## src/rtl/spi_pkg.sv

```systemverilog
// Shared types and constants for the SPI slave front end.
package spi_pkg;

    localparam int unsigned SYNC_STAGES = 2;

    typedef enum logic [2:0] {
        StIdle,
        StStart,
        StLoad,
        StShift,
        StCommit
    } state_e;

    function automatic int unsigned cnt_width(input int unsigned n);
        return $clog2(n + 1);
    endfunction

endpackage

```

## src/rtl/spi_sync.sv

```systemverilog
// N-stage synchronizer for an asynchronous pin, with optional rise/fall pulses
// taken from one extra flop after the last stage.
module spi_sync
    import spi_pkg::*;
#(
    parameter int unsigned STAGES      = SYNC_STAGES,
    parameter logic        RESET_VAL   = 1'b0,
    parameter bit          EDGE_DETECT = 1'b1
) (
    input  logic clk,
    input  logic rst,
    input  logic d_i,
    output logic q_o,
    output logic rise_o,
    output logic fall_o
);

    logic [STAGES-1:0] sync_q;

    always_ff @(posedge clk) begin
        if (rst) begin
            sync_q <= {STAGES{RESET_VAL}};
        end else begin
            sync_q <= {sync_q[STAGES-2:0], d_i};
        end
    end

    assign q_o = sync_q[STAGES-1];

    if (EDGE_DETECT) begin : g_edge
        logic prev_q;

        always_ff @(posedge clk) begin
            if (rst) begin
                prev_q <= RESET_VAL;
            end else begin
                prev_q <= sync_q[STAGES-1];
            end
        end

        assign rise_o = sync_q[STAGES-1] & ~prev_q;
        assign fall_o = ~sync_q[STAGES-1] & prev_q;
    end else begin : g_no_edge
        assign rise_o = 1'b0;
        assign fall_o = 1'b0;
    end

endmodule

```

## src/rtl/spi_slave_driver.sv

```systemverilog
// Mode-0 SPI slave: swaps one host word for one buffered word per transfer and
// reports frame completion, abort and overflow.
module spi_slave_driver
    import spi_pkg::*;
#(
    parameter  int unsigned DATA_WIDTH = 32,
    parameter  int unsigned BUF_SIZE   = 10,
    localparam int unsigned CNT_W      = cnt_width(BUF_SIZE),
    localparam int unsigned BIT_W      = $clog2(DATA_WIDTH)
) (
    input  logic                  clk,
    input  logic                  rst,
    input  logic                  sclk,
    input  logic                  mosi,
    input  logic                  cs_n,
    output logic                  miso,
    output logic                  buf_rst,
    output logic                  buf_wr,
    output logic [DATA_WIDTH-1:0] buf_wdata,
    input  logic [DATA_WIDTH-1:0] buf_rdata,
    output logic                  busy,
    output logic                  frame_done,
    output logic                  frame_abort,
    output logic                  overflow,
    output logic [CNT_W-1:0]      word_cnt
);

    logic sclk_rise, sclk_fall, cs_rise, cs_fall, mosi_s;
    logic unused_sclk_lvl, unused_cs_lvl, unused_mosi_rise, unused_mosi_fall;

    spi_sync #(.RESET_VAL(1'b0), .EDGE_DETECT(1'b1)) u_sclk_sync (
        .clk    (clk),
        .rst    (rst),
        .d_i    (sclk),
        .q_o    (unused_sclk_lvl),
        .rise_o (sclk_rise),
        .fall_o (sclk_fall)
    );

    // cs_n idles high, so reset the chain high to avoid a false frame start.
    spi_sync #(.RESET_VAL(1'b1), .EDGE_DETECT(1'b1)) u_cs_sync (
        .clk    (clk),
        .rst    (rst),
        .d_i    (cs_n),
        .q_o    (unused_cs_lvl),
        .rise_o (cs_rise),
        .fall_o (cs_fall)
    );

    spi_sync #(.RESET_VAL(1'b0), .EDGE_DETECT(1'b0)) u_mosi_sync (
        .clk    (clk),
        .rst    (rst),
        .d_i    (mosi),
        .q_o    (mosi_s),
        .rise_o (unused_mosi_rise),
        .fall_o (unused_mosi_fall)
    );

    state_e                state_q, state_d;
    logic [DATA_WIDTH-1:0] tx_shift_q, tx_shift_d, rx_shift_q, rx_shift_d;
    logic [BIT_W-1:0]      bit_cnt_q, bit_cnt_d;
    logic [CNT_W-1:0]      word_cnt_q, word_cnt_d;
    logic                  miso_q, miso_d, overflow_q, overflow_d;
    logic                  done_q, done_d, abort_q, abort_d;
    logic                  buf_full;

    assign buf_full = (word_cnt_q == CNT_W'(BUF_SIZE));

    always_comb begin
        state_d    = state_q;
        tx_shift_d = tx_shift_q;
        rx_shift_d = rx_shift_q;
        bit_cnt_d  = bit_cnt_q;
        word_cnt_d = word_cnt_q;
        miso_d     = miso_q;
        overflow_d = overflow_q;
        done_d     = 1'b0;
        abort_d    = 1'b0;
        buf_rst    = 1'b0;
        buf_wr     = 1'b0;

        unique case (state_q)
            StIdle: begin
                miso_d = 1'b0;
                if (cs_fall) begin
                    word_cnt_d = '0;
                    overflow_d = 1'b0;
                    state_d    = StStart;
                end
            end
            StStart: begin
                buf_rst   = 1'b1;
                bit_cnt_d = '0;
                state_d   = StLoad;
            end
            StLoad: begin
                // Once the buffer is full the master only gets zeros back.
                tx_shift_d = buf_full ? '0 : buf_rdata;
                miso_d     = buf_full ? 1'b0 : buf_rdata[DATA_WIDTH-1];
                bit_cnt_d  = '0;
                state_d    = StShift;
            end
            StShift: begin
                if (sclk_rise) begin
                    rx_shift_d = {rx_shift_q[DATA_WIDTH-2:0], mosi_s};
                    if (bit_cnt_q == BIT_W'(DATA_WIDTH - 1)) begin
                        bit_cnt_d = '0;
                        state_d   = StCommit;
                    end else begin
                        bit_cnt_d = bit_cnt_q + 1'b1;
                    end
                end else if (sclk_fall && bit_cnt_q != '0) begin
                    // The trailing fall of the previous word must not consume the new MSB.
                    tx_shift_d = {tx_shift_q[DATA_WIDTH-2:0], 1'b0};
                    miso_d     = tx_shift_q[DATA_WIDTH-2];
                end
            end
            StCommit: begin
                state_d = StLoad;
                if (!buf_full) begin
                    buf_wr     = 1'b1;
                    word_cnt_d = word_cnt_q + 1'b1;
                end else begin
                    overflow_d = 1'b1;
                end
            end
            default: state_d = StIdle;
        endcase

        if (cs_rise && state_q != StIdle) begin
            state_d    = StIdle;
            buf_wr     = 1'b0;
            word_cnt_d = word_cnt_q;
            overflow_d = overflow_q;
            miso_d     = 1'b0;
            if (bit_cnt_q == '0 && (state_q == StShift || state_q == StLoad)) begin
                done_d = 1'b1;
            end else begin
                abort_d = 1'b1;
            end
        end
    end

    always_ff @(posedge clk) begin
        if (rst) begin
            state_q    <= StIdle;
            tx_shift_q <= '0;
            rx_shift_q <= '0;
            bit_cnt_q  <= '0;
            word_cnt_q <= '0;
            miso_q     <= 1'b0;
            overflow_q <= 1'b0;
            done_q     <= 1'b0;
            abort_q    <= 1'b0;
        end else begin
            state_q    <= state_d;
            tx_shift_q <= tx_shift_d;
            rx_shift_q <= rx_shift_d;
            bit_cnt_q  <= bit_cnt_d;
            word_cnt_q <= word_cnt_d;
            miso_q     <= miso_d;
            overflow_q <= overflow_d;
            done_q     <= done_d;
            abort_q    <= abort_d;
        end
    end

    assign miso        = miso_q;
    assign buf_wdata   = rx_shift_q;
    assign busy        = (state_q != StIdle);
    assign frame_done  = done_q;
    assign frame_abort = abort_q;
    assign overflow    = overflow_q;
    assign word_cnt    = word_cnt_q;

endmodule
```

## config.mk

```make
export PLATFORM = ihp-sg13g2
export DESIGN_NAME = spi_slave_driver
export DESIGN_NICKNAME = d
export VERILOG_FILES = /design/src/rtl/spi_pkg.sv /design/src/rtl/spi_sync.sv /design/src/rtl/spi_slave_driver.sv
export SDC_FILE = /design/constraint.sdc
export NUM_CORES = 1
export LEC_CHECK = 0
export ABC_CLOCK_PERIOD_IN_PS = 3850
export BUFFER_PORTS_ARGS = -buffer_cell sg13g2_buf_2
export CELL_PAD_IN_SITES_DETAIL_PLACEMENT = 1
export CELL_PAD_IN_SITES_GLOBAL_PLACEMENT = 1
export CORE_AREA = 18 18 148 151
export DETAILED_ROUTE_END_ITERATION = 8
export DIE_AREA = 0 0 166 169
export GPL_TIMING_DRIVEN = 0
export PLACE_DENSITY = 0.93
export SLEW_MARGIN = 20
export SYNTH_ARGS = -nofsm -noshare
export SYNTH_HDL_FRONTEND = slang
export SYNTH_HIERARCHICAL = 1
export SYNTH_SLANG_ARGS = --single-unit
```

## constraint.sdc

```tcl
create_clock -name clk -period 3.85 [get_ports clk]
set_clock_uncertainty 0.2 [all_clocks]
set_input_delay 0.385 -clock clk [delete_from_list [all_inputs] [get_ports clk]]
set_output_delay 0.385 -clock clk [all_outputs]
set_load 0.1 [all_outputs]
```

## ihp-sg13g2_excerpts/config.mk

```make
# Excerpt of ihp-sg13g2/config.mk
# A value set with ?= is a default, which the design's own settings replace.
export DONT_USE_CELLS += \
sg13g2_lgcp_1 \
sg13g2_sighold \
sg13g2_slgcp_1 \
sg13g2_dfrbp_2
export IO_PLACER_V ?= Metal2
export IO_PLACER_H ?= Metal3
export CORE_MARGIN ?= 17.5
export PLACE_DENSITY ?= 0.65
export MIN_ROUTING_LAYER    ?= Metal2
export MAX_ROUTING_LAYER    ?= Metal5
```

## ihp-sg13g2_excerpts/tech.lef

```lef
# Excerpt of ihp-sg13g2/lef/sg13g2_tech.lef
LAYER Metal2
  TYPE ROUTING ;
  DIRECTION VERTICAL ;
  PITCH 0.48 ;
  WIDTH 0.20 ;
END Metal2
LAYER Metal3
  TYPE ROUTING ;
  DIRECTION HORIZONTAL ;
  PITCH 0.42 ;
  WIDTH 0.20 ;
END Metal3
LAYER Metal4
  TYPE ROUTING ;
  DIRECTION VERTICAL ;
  PITCH 0.48 ;
  WIDTH 0.20 ;
END Metal4
LAYER Metal5
  TYPE ROUTING ;
  DIRECTION HORIZONTAL ;
  PITCH 0.42 ;
  WIDTH 0.20 ;
END Metal5
# Excerpt of ihp-sg13g2/lef/sg13g2_stdcell.lef
SITE CoreSite
  CLASS CORE ;
  SIZE 0.48 BY 3.78 ;
END CoreSite
```

## ihp-sg13g2_excerpts/setRC.tcl

```tcl
# Excerpt of ihp-sg13g2/setRC.tcl
# Resistance in kohm and capacitance in pF, per um of wire. Final timing uses extracted values instead.
set_layer_rc -layer Metal2 -resistance 2.53519E-03 -capacitance 1.69121E-04
set_layer_rc -layer Metal3 -resistance 1.54329E-03 -capacitance 1.82832E-04
set_layer_rc -layer Metal4 -resistance 6.31424E-04 -capacitance 1.66454E-04
set_layer_rc -layer Metal5 -resistance 6.84051E-04 -capacitance 8.57431E-05
set_wire_rc -signal -resistance 2.07259E-03 -capacitance 1.73072E-04
set_wire_rc -clock -resistance 2.48603E-03 -capacitance 1.44812E-04
```

## ihp-sg13g2_excerpts/cells.lib

```liberty
/* Parts of the Liberty data used for synthesis and timing (excerpt, values as in the source).
   Cells: for some kinds of gate, the type with the most instances after synthesis of the first run.
   It also covers part of the worst setup path after synthesis of the first run. Some of that path's
   arcs have their delay table, in full. Everything else is left out. */
/* ihp-sg13g2/lib/sg13g2_stdcell_typ_1p20V_25C.lib */
library (sg13g2_stdcell_typ_1p20V_25C) {
  delay_model : table_lookup;
  capacitive_load_unit (1,pf);
  leakage_power_unit : "1pW";
  time_unit : "1ns";
  voltage_unit : "1V";
  input_threshold_pct_fall : 50;
  input_threshold_pct_rise : 50;
  nom_temperature : 25;
  nom_voltage : 1.2;
  output_threshold_pct_fall : 50;
  output_threshold_pct_rise : 50;
  slew_lower_threshold_pct_fall : 20;
  slew_lower_threshold_pct_rise : 20;
  slew_upper_threshold_pct_fall : 80;
  slew_upper_threshold_pct_rise : 80;
  operating_conditions (sg13g2_stdcell_typ_1p20V_25C) {
    process : 1;
    temperature : 25;
    voltage : 1.2;
  }
  lu_table_template (TIMING_DELAY_7x7ds1) {
    variable_1 : input_net_transition;
    variable_2 : total_output_net_capacitance;
  }
  cell (sg13g2_a221oi_1) {
    area : 14.5152;
    cell_leakage_power : 157.856;
    pin (Y) {
      direction : "output";
      function : "!((A1*A2)+(B1*B2)+C1)";
    }
    pin (A1) {
      direction : "input";
      capacitance : 0.00296655;
    }
    pin (A2) {
      direction : "input";
      capacitance : 0.00300247;
    }
    pin (B1) {
      direction : "input";
      capacitance : 0.00292453;
    }
    pin (B2) {
      direction : "input";
      capacitance : 0.00302059;
    }
    pin (C1) {
      direction : "input";
      capacitance : 0.0028559;
    }
  }
  cell (sg13g2_dfrbpq_1) {
    area : 48.9888;
    cell_leakage_power : 510.516;
    pin (Q) {
      direction : "output";
      function : "IQ";
      timing () {
        related_pin : "CLK";
        timing_sense : non_unate;
        timing_type : rising_edge;
        cell_rise (TIMING_DELAY_7x7ds1) {
          index_1 ("0.0186, 0.0966, 0.174, 0.3294, 0.6408, 1.263, 2.5074");
          index_2 ("0.001, 0.0234, 0.039, 0.0648, 0.108, 0.18, 0.3");
          values ( \
            "0.156312, 0.221556, 0.264872, 0.336742, 0.456284, 0.655461, 0.98727", \
            "0.193883, 0.259702, 0.303134, 0.374646, 0.494267, 0.693571, 1.02603", \
            "0.219552, 0.28525, 0.328671, 0.400172, 0.519756, 0.718981, 1.05283", \
            "0.258003, 0.323679, 0.367198, 0.438686, 0.558207, 0.75734, 1.0894", \
            "0.313349, 0.378983, 0.422406, 0.494019, 0.613563, 0.812697, 1.14462", \
            "0.389671, 0.455303, 0.498808, 0.570266, 0.689911, 0.889149, 1.22102", \
            "0.492522, 0.55849, 0.601935, 0.673454, 0.793027, 0.992345, 1.32417" \
          );
        }
      }
    }
    pin (CLK) {
      direction : "input";
      capacitance : 0.00276968;
    }
    pin (D) {
      direction : "input";
      capacitance : 0.00141962;
    }
    pin (RESET_B) {
      direction : "input";
      capacitance : 0.00508666;
    }
    ff (IQ,IQN) {
      clear : "RESET_B'";
      clocked_on : "CLK";
      next_state : "D";
    }
  }
  cell (sg13g2_inv_1) {
    area : 5.4432;
    cell_leakage_power : 63.0032;
    pin (Y) {
      direction : "output";
      function : "!(A)";
      timing () {
        related_pin : "A";
        timing_sense : negative_unate;
        timing_type : combinational;
        cell_fall (TIMING_DELAY_7x7ds1) {
          index_1 ("0.0186, 0.0966, 0.174, 0.3294, 0.6408, 1.263, 2.5074");
          index_2 ("0.001, 0.0234, 0.039, 0.0648, 0.108, 0.18, 0.3");
          values ( \
            "0.0198838, 0.0721482, 0.106608, 0.163526, 0.258838, 0.417664, 0.68239", \
            "0.0396842, 0.11785, 0.155482, 0.21366, 0.309006, 0.467732, 0.732414", \
            "0.0504068, 0.151895, 0.196172, 0.259858, 0.357974, 0.517016, 0.781368", \
            "0.0639681, 0.20284, 0.259958, 0.33725, 0.447722, 0.613551, 0.87889", \
            "0.0825663, 0.278092, 0.355484, 0.457674, 0.59548, 0.788178, 1.07181", \
            "0.10692, 0.382434, 0.493138, 0.633677, 0.820791, 1.06594, 1.40599", \
            "0.138582, 0.518518, 0.678865, 0.883179, 1.1421, 1.4823, 1.92415" \
          );
        }
      }
    }
    pin (A) {
      direction : "input";
      capacitance : 0.00286745;
    }
  }
  cell (sg13g2_nand2_1) {
    area : 7.2576;
    cell_leakage_power : 81.2456;
    pin (Y) {
      direction : "output";
      function : "!(A*B)";
    }
    pin (A) {
      direction : "input";
      capacitance : 0.00288593;
    }
    pin (B) {
      direction : "input";
      capacitance : 0.00297812;
    }
  }
}
```

# --- Word-level counts from Yosys, hierarchy flattened ---
# Cells that the tools add are included.
totals:
  regBits: 87
  in_bits: 37
  output_inout_bits: 43
  wordCells: 88
classes:
  add_sub_neg: 2
  n_eq_ne: 13
  n_mux: 27
  bitwise_logic: 9
  reduce_logical: 23
ops:
  columns: ["op", "n"]
  rows:
  - ["$mux W31", 3]
  - ["$pmux W31 S2", 1]
  - ["$ne A2 B2 Y1 const B", 7]
  - ["$pmux W3 S4", 1]
  - ["$mux W1", 11]
  - ["$mux W5", 2]
  - ["$pmux W5 S2", 1]
  - ["$mux W3", 3]
  - ["$reduce_and A3 Y1", 3]
  - ["$mux W4", 2]
  - ["$pmux W4 S2", 1]
  - ["$reduce_and A4 Y1", 2]
  - ["$reduce_or A2 Y1", 4]
  - ["$eq A3 B2 Y1 const B", 2]
  - ["$reduce_bool A2 Y1", 3]
  - ["$reduce_bool A3 Y1", 2]
  - ["$add A5 B1 Y5 const B", 1]
  - ["$eq A5 B5 Y1 const B", 1]
  - ["$logic_not A5 Y1", 1]
  - ["$not A1 Y1", 5]
  - ["$reduce_bool A5 Y1", 1]
  - ["$add A4 B1 Y4 const B", 1]
  - ["$and A1 B1 Y1", 4]
  - ["$eq A4 B4 Y1 const B", 1]
  - ["other kinds (8)", 11]

# --- Logic depth before layout (Yosys ltp) ---
# Gate-level depths: netlist of the first run.
logic_depth:
  word_depth: 6
  ltp_mapped: 7
  depth_no_buf: 6

# --- By module ---
# Netlist of the first run, hierarchy kept.
modules_own_cells:
  columns: ["mod", "instances", "cells_per_inst", "area_each_um2", "seq_area_each_um2"]
  rows:
  - ["spi_slave_driver", 1, 449, 7384.5, 3870.1]
  - ["spi_sync at u_sclk_sync", 1, 9, 210.5, 147.0]
  - ["spi_sync at u_cs_sync", 1, 9, 199.6, 147.0]
  - ["spi_sync at u_mosi_sync", 1, 8, 145.2, 98.0]

# --- Worst setup path after synthesis of the first run ---
# Ideal clock, no wire load.
synth_timing:
  kind: "reg2out"
  from: "register state_q[0]"
  to: "output buf_rst"
  arrival_time_ns: 1.260
  required_time_ns: 3.265
  setup_slack_ns: 2.005
  path_stages_with_launch: 3
  n_path_buf: 0
  cell_sequence: "dfrbpq_1 inv_1 nor3_1"
synth_between:
  elab_chain_cells: 2
synth_rtl:
  columns: ["item", "line", "source"]
  rows:
  - ["from (decl)", "spi_slave_driver.sv:59", "state_e state_q, state_d;"]
  - ["from (signal assigned)", "spi_slave_driver.sv:146", "state_q <= StIdle;"]
  - ["from (signal assigned)", "spi_slave_driver.sv:156", "state_q <= state_d;"]
  - ["$eq A3 B1 Y1", "spi_slave_driver.sv:82", "unique case (state_q)"]
  - ["$mux W1", "spi_slave_driver.sv:82", null]
  - ["to (decl)", "spi_slave_driver.sv:17", "output logic buf_rst,"]
# Every way passes these cells.

# --- Worst setup path in the final report of the first run ---
layout_timing:
  from: "input rst"
  to: "register rx_shift_q[28] (netlist: buf_wdata[28])"
layout_rtl:
  columns: ["item", "line", "source"]
  rows:
  - ["from (decl)", "spi_slave_driver.sv:12", "input logic rst,"]
  - ["to (signal assigned)", "spi_slave_driver.sv:158", "rx_shift_q <= rx_shift_d;"]
  - ["to (decl)", "spi_slave_driver.sv:60", "logic [DATA_WIDTH-1:0] tx_shift_q, tx_shift_d, rx_shift_q, rx_shift_d;"]
# No word-level cell between the ends.

# --- Cells and area after synthesis of the first run, for the excerpt's cell types ---
synth_cells_by_type:
  columns: ["cell", "n", "area_um2"]
  rows:
  - ["nand2_1", 100, 725.8]
  - ["dfrbpq_1", 87, 4262.0]
  - ["a221oi_1", 62, 899.9]
  - ["inv_1", 42, 228.6]
  - ["other types (31)", 184, 1823.4]
  - ["total", 475, 7939.7]

# --- Cell delays on the worst setup path before layout of the first run ---
# Ideal clock, no wire load.
synth_launch:
  kind: "reg2out"
  launch_clk_at_ns: 0.0000
synth_path_arcs:
  columns: ["cell", "arc", "edges", "input_slew_ns", "output_load_pF", "cell_delay_ns", "out_arrival_ns"]
  rows:
  - ["dfrbpq_1", "CLK->Q", "rise->rise", 0.0000, 0.0122, 0.1800, 0.1800]
  - ["inv_1", "A->Y", "rise->fall", 0.0603, 0.0326, 0.1178, 0.2978]
  - ["nor3_1", "C->Y", "fall->rise", 0.1084, 0.1000, 0.9618, 1.2596]
synth_capture:
  arrival_time_ns: 1.2596
  required_time_ns: 3.2650
  setup_slack_ns: 2.0054

==> reports/metrics.yaml, run 1 <==
die-width_um: 166
initial_utilization_pct: 47.5
tapCellCount: 0
via_per_inst: 5.93
final_cells: 701
internal-power_w: 0.00162
run_status: "finished, violations left"
clockBufferDepth: 2
finalSetupTns_ns: 0
via_count: 4154
antenna_left: 0
leakagePower_nw: 384
grtUsageTotal_pct: 9.28
dp_hpwl_um: 14300
holdWs_ns: 0.0247
p_seq_share_pct: 64.8
swShare_pct: 17.0
synth_area_um2: 7920
pwr-share-clk_pct: 28.9
synth_cells: 472
syn_avg_cell_area_um2: 16.8
grt_pass1_wl_um: 29700
maxSlewViolCount: 0
die_area_um2: 28100
n_fill_cell: 1128
cp.required_ns: 3.85
wl_metal2_um: 10600
rows: 34
syn2layout_area_growth_pct: 26.3
wl_metal3_um: 7400
final_nets: 731
cap_violations: 0
tightest_slew_ns: 0.283
fin_crit_sh_pct: 55.1
grt_antenna_before_repair: 0
path_clk_slew_ns: 0.03
route.detailed.drc: 0
wl_per_cell_um: 27.0
insertion_delay_ns: 0.33
holdPathStages: 2
cts_max_level: 4
placed_cells: 672
cts_tree: "built"
gp_congestion: 0.502
post-route-min-period_ns: 2.12
drive_gt1_share_pct: 18.3
cts_buffers: 17
io_pins: 80
postCtsSetupBuffers: 0
die_y_um: 169
cellPowerDensity_nw_per_um2: 195
drv_fanout: 1
reg2reg_slack_ns: 2.05
yosys_warnings: 6
worstSetupPathType: "in2reg"
violations: "max-fanout violations"
grt_overflow: 0
cts.sinks: 87
ir_worst_vdd_mv: 2.07
register_area_um2: 4260
grt_pass1_vias: 4396
core_area_um2: 16700
min_path_type: "in2reg"
ctsRootBufferMaster: "buf_4"
power_w: 0.00195
dr.pass1.iters: 4
grt_max_degree: 17
max-slew-margin-rel_pct: 88.7
highest_layer: "Metal5"
crit_arrival_ns: 2.13
cts_repair_resize_count: 0
hold_viol: 0
rsz0062_at_grt: "no"
dr_wl_metal4_um: 910
pwr-share-comb_pct: 6.3
worst_setup_path_end_kind: "flop"
fmaxAchievable_mhz: 471
diodes: 0
setup_viol: 0
r2r_cells: 9
drtIter0Drc: 296
portBuffers: 79
holdBufCountCts: 3
crit_fanout: 8
wl_um: 18900
post-route-util_pct: 60.1
multi_input_comb_area_um2: 2980
netSwitchingPower_w: 0.000331
critPathLaunchType: "input pin"
-- per-layer routing --
metal	track usage, %	vias to the layer above
Metal5	0	-
Metal4	0.509	6
Metal3	12.7	143
Metal2	25.7	1916
Metal1	-	2089
-- cell usage in the layout (no fill, tap or decap), drive strengths merged, types with 4 or more instances in the layout --
cell type and count:
a21oi 39, a221oi 62, and2 4, buf 175, dfrbpq 87, inv 51, nand2 100, nand3 5
nand3b 4, nand4 7, nor2 14, nor2b 15, nor3 10, o21ai 8, or2 10, tiehi 87
-- final timing paths --
| kind | startpoint | to |
|---|---|---|
| setup / recovery | rst | buf_wdata[28]$_SDFFE_PP0P_ |
| hold / removal | cs_n | u_cs_sync/sync_q[0]$_SDFF_PP1_ |
| setup reg to reg | state_q[1]$_SDFFE_PP0P_ | tx_shift_q[19]$_SDFFE_PP0P_ |
| hold reg to reg | u_mosi_sync/sync_q[0]$_SDFF_PP0_ | u_mosi_sync/sync_q[1]$_SDFF_PP0_ |
-- critical path, stage by stage --
cell,delay (ns)
dlygate4sd3_1,0.35
buf_2,0.08
buf_1,0.15
buf_1,0.13
buf_1,0.19
buf_1,0.16
buf_1,0.21
buf_1,0.19
buf_1,0.21
a21oi_1,0.07
-- flip-flops by register name, summed over array words and instances, names as in the netlist --
register                   count
state_q                        3
frame_abort                    1
overflow                       1
u_sclk_sync/g_edge.prev_q      1
buf_wdata                     32
tx_shift_q                    31
bit_cnt_q                      5
miso                           1
u_mosi_sync/sync_q             2
u_cs_sync/g_edge.prev_q        1
word_cnt                       4
u_sclk_sync/sync_q             2
frame_done                     1
u_cs_sync/sync_q               2
-- metrics by stage --
stage / worst slack, ns / instance area, um^2
2_1_floorplan: 2.01 / 8520
3_3_place_gp: 2.22 / 9240
3_5_place_dp: 1.77 / 9510
4_1_cts: 1.74 / 10000
5_1_grt: 1.60 / 10000
6_report: 1.73 / 10000
-- power by group through the flow --
stage	registers (W)	logic, W	clock network [W]
6_report	0.00126	0.000123	0.000565
5_1_grt	0.00127	0.000135	0.000608
4_1_cts	0.00126	0.000119	0.000572
3_5_place_dp	0.00128	0.000115	0
3_3_place_gp	0.00128	0.000104	0
2_1_floorplan	0.00128	0.0000735	0
-- layout make-up --
cell class,count,share of cell area (%)
Sequential cell,87,42.6
Timing Repair Buffer,120,10.4
Clock buffer,17,3.92
Buffer,41,4.17
Multi-Input combinational cell,298,29.8
Tie cell,87,6.31
Inverter,42,2.29
Clock inverter,9,0.490
(Power assumes the default switching activity.)
==> inputs of run 2 (changes only) <==
--- a/config.mk
+++ b/config.mk
@@ -5,15 +5,15 @@
 export SDC_FILE = /design/constraint.sdc
 export NUM_CORES = 1
 export LEC_CHECK = 0
-export ABC_CLOCK_PERIOD_IN_PS = 3850
+export ABC_CLOCK_PERIOD_IN_PS = 1900
 export BUFFER_PORTS_ARGS = -buffer_cell sg13g2_buf_2
 export CELL_PAD_IN_SITES_DETAIL_PLACEMENT = 1
 export CELL_PAD_IN_SITES_GLOBAL_PLACEMENT = 1
-export CORE_AREA = 18 18 148 151
+export CORE_AREA = 18 18 159 162
 export DETAILED_ROUTE_END_ITERATION = 8
-export DIE_AREA = 0 0 166 169
+export DIE_AREA = 0 0 177 180
 export GPL_TIMING_DRIVEN = 0
-export PLACE_DENSITY = 0.93
+export PLACE_DENSITY = 0.84
 export SLEW_MARGIN = 20
 export SYNTH_ARGS = -nofsm -noshare
 export SYNTH_HDL_FRONTEND = slang
==> constraint.sdc (replaced) <==
create_clock -name clk -period 1.9 [get_ports clk]
set_clock_uncertainty 0.2 [all_clocks]
set_input_delay 0.19 -clock clk [delete_from_list [all_inputs] [get_ports clk]]
set_output_delay 0.19 -clock clk [all_outputs]
set_load 0.1 [all_outputs]
==> reports/metrics.yaml, run 2 (synthesis gave the netlist of run 1 again) <==
cellPowerDensity_nw_per_um2: 435  # +120%
cts_max_level: 4  # unchanged
fin_crit_sh_pct: 91.3
wl_um: 19600  # +3.5%
clockBufferDepth: 2  # unchanged
diodes: 0  # unchanged
core_area_um2: 19700  # +18%
crit_arrival_ns: 1.68  # -0.45 ns
io_pins: 80  # unchanged
fin_ws_ns: 0.166  # -1.56 ns
leakagePower_nw: 539  # +40%
placed_cells: 672  # unchanged
drv_fanout: 1  # unchanged
via_count: 4190  # +0.87%
slowest_delay_ns: 0.23  # -0.12 ns
cp.required_ns: 1.85  # -2.00 ns
syn2layout_area_growth_pct: 36.9
grt_overflow: 0  # unchanged
worst_setup_path_end_kind: "flop"
drive_gt1_share_pct: 17.6  # -0.66 points
rows: 37  # +8.8%
layout_commonest_cell: "nand2_1"
crit_chain: "buf_4, buf_1, a22oi_1, buf_1, buf_2, buf_1, a221oi_1, a221oi_1"
drtIter0Drc: 193  # -35%
critPathLaunchType: "flop"
final_cells: 733  # +4.6%
cts_buffers: 17  # unchanged
setup_viol: 0  # unchanged
rsz0062_at_grt: "yes"
cpMostUsedCell: "buf_1"
maxSlewViolCount: 0  # unchanged
violations: "max-fanout violations"
dr.pass1.iters: 4  # unchanged
die_y_um: 180  # +6.5%
post-place-ws_ns: 0.0194  # -1.75 ns
grt_antenna_before_repair: 0  # unchanged
slowest_stage: "buf_1"
grtUsageTotal_pct: 8.40  # -0.87 points
die-width_um: 177  # +6.6%
dp_hpwl_um: 14500  # +1.4%
die_area_um2: 31900  # +14%
cap_violations: 0  # unchanged
holdWs_ns: 0.00287  # -0.0219 ns
antenna_left: 0  # unchanged
fmaxAchievable_mhz: 577
n_fill_cell: 1342  # +19%
grt_pass1_wl_um: 30600  # +3.1%
post-route-util_pct: 55.1  # -4.9 points
min_path_type: "in2reg"
holdPathStages: 3  # +1
max-slew-margin-rel_pct: 89.9  # +1.1 points
crit_fanout: 8  # unchanged
timing.rr.start: "state_q[0]$_SDFFE_PP0P_"
crit_start: "state_q[0]$_SDFFE_PP0P_"
hold_viol: 0  # unchanged
r2r_cells: 8  # -1
fin_area_um2: 10800  # +8.4%
run_status: "finished, violations left"
worstSetupPathType: "reg2reg"
largest_reg_flops: 32  # unchanged
cts_tree: "built"
post-route-min-period_ns: 1.73
ctsRootBufferMaster: "buf_8"
portBuffers: 79  # unchanged
grt_pass1_vias: 4403  # +0.16%
hold_start: "buf_rdata[3]"
ir_worst_vdd_mv: 5.30  # +160%
final_nets: 763  # +4.4%
wl_per_cell_um: 26.7  # -1.0%
via_per_inst: 5.72  # -3.5%
cts.sinks: 87  # unchanged
grt_max_degree: 17  # unchanged
route.detailed.drc: 0  # unchanged
path_clk_slew_ns: 0.03  # about the same
tightest_slew_ns: 0.254  # -0.0287 ns
insertion_delay_ns: 0.30  # -0.03 ns
dpl_cell_area_um2: 9510  # unchanged
initial_utilization_pct: 40.3  # -7.3 points
tapCellCount: 0  # unchanged
gp_congestion: 0.471  # -6.2%
layout_common_cells: "100 x nand2_1, 90 x buf_2, 87 x dfrbpq_1, 87 x tiehi, 64 x buf_1"
run 2: what timing repair did:
item | CTS | global route
gates resized for setup | 0 | 1
hold buffers | 30 | 0
hold endpoints to repair | 29 | 0
setup buffers | 0 | 5
endpoints found under the setup margin | 0 | 2
run 2: final timing paths:
kind,to,slack [ns]
min reg2reg,u_sclk_sync/sync_q[1]$_SDFF_PP0_,0.06
min,tx_shift_q[3]$_SDFFE_PP0P_,0.003
max reg2reg,tx_shift_q[26]$_SDFFE_PP0P_,0.17
max,tx_shift_q[26]$_SDFFE_PP0P_,0.17
run 2: layout make-up:
type                            instances  area (um^2)  area share, %
Clock inverter                          9         49.0          0.452
Timing Repair Buffer                  152         1520           14.0
Clock buffer                           17          749           6.91
Multi-Input combinational cell        298         2980           27.5
Tie cell                               87          631           5.83
Inverter                               42          229           2.11
Buffer                                 41          417           3.85
Sequential cell                        87         4260           39.3
run 2: per-layer routing:
metal	vias up	track usage [%]	wire (um)
Metal1	2145	-	-
Metal2	1912	22.9	11200
Metal3	133	11.7	7420
Metal4	0	0.276	945
Metal5	-	0	0
run 2: critical path, delay by kind of cell, from the launching register on:
kind            cells  cell delay [ns]
compound gates      3             0.45
buf+inv             5             0.74
flops               1             0.21
run 2: metrics by stage:
stage | TNS (ns) | total power [W]
2_1_floorplan | 0 | 0.00273
3_3_place_gp | 0 | 0.00280
3_5_place_dp | 0 | 0.00283
4_1_cts | 0 | 0.00473
5_1_grt | -0.00306 | 0.00485
6_report | 0 | 0.00471
run 2: power breakdown:
group	internal (W)	switching, W	total (W)
registers	0.00255	0.0000213	0.00257
logic	0.000124	0.000160	0.000285
clock network	0.00127	0.000589	0.00186
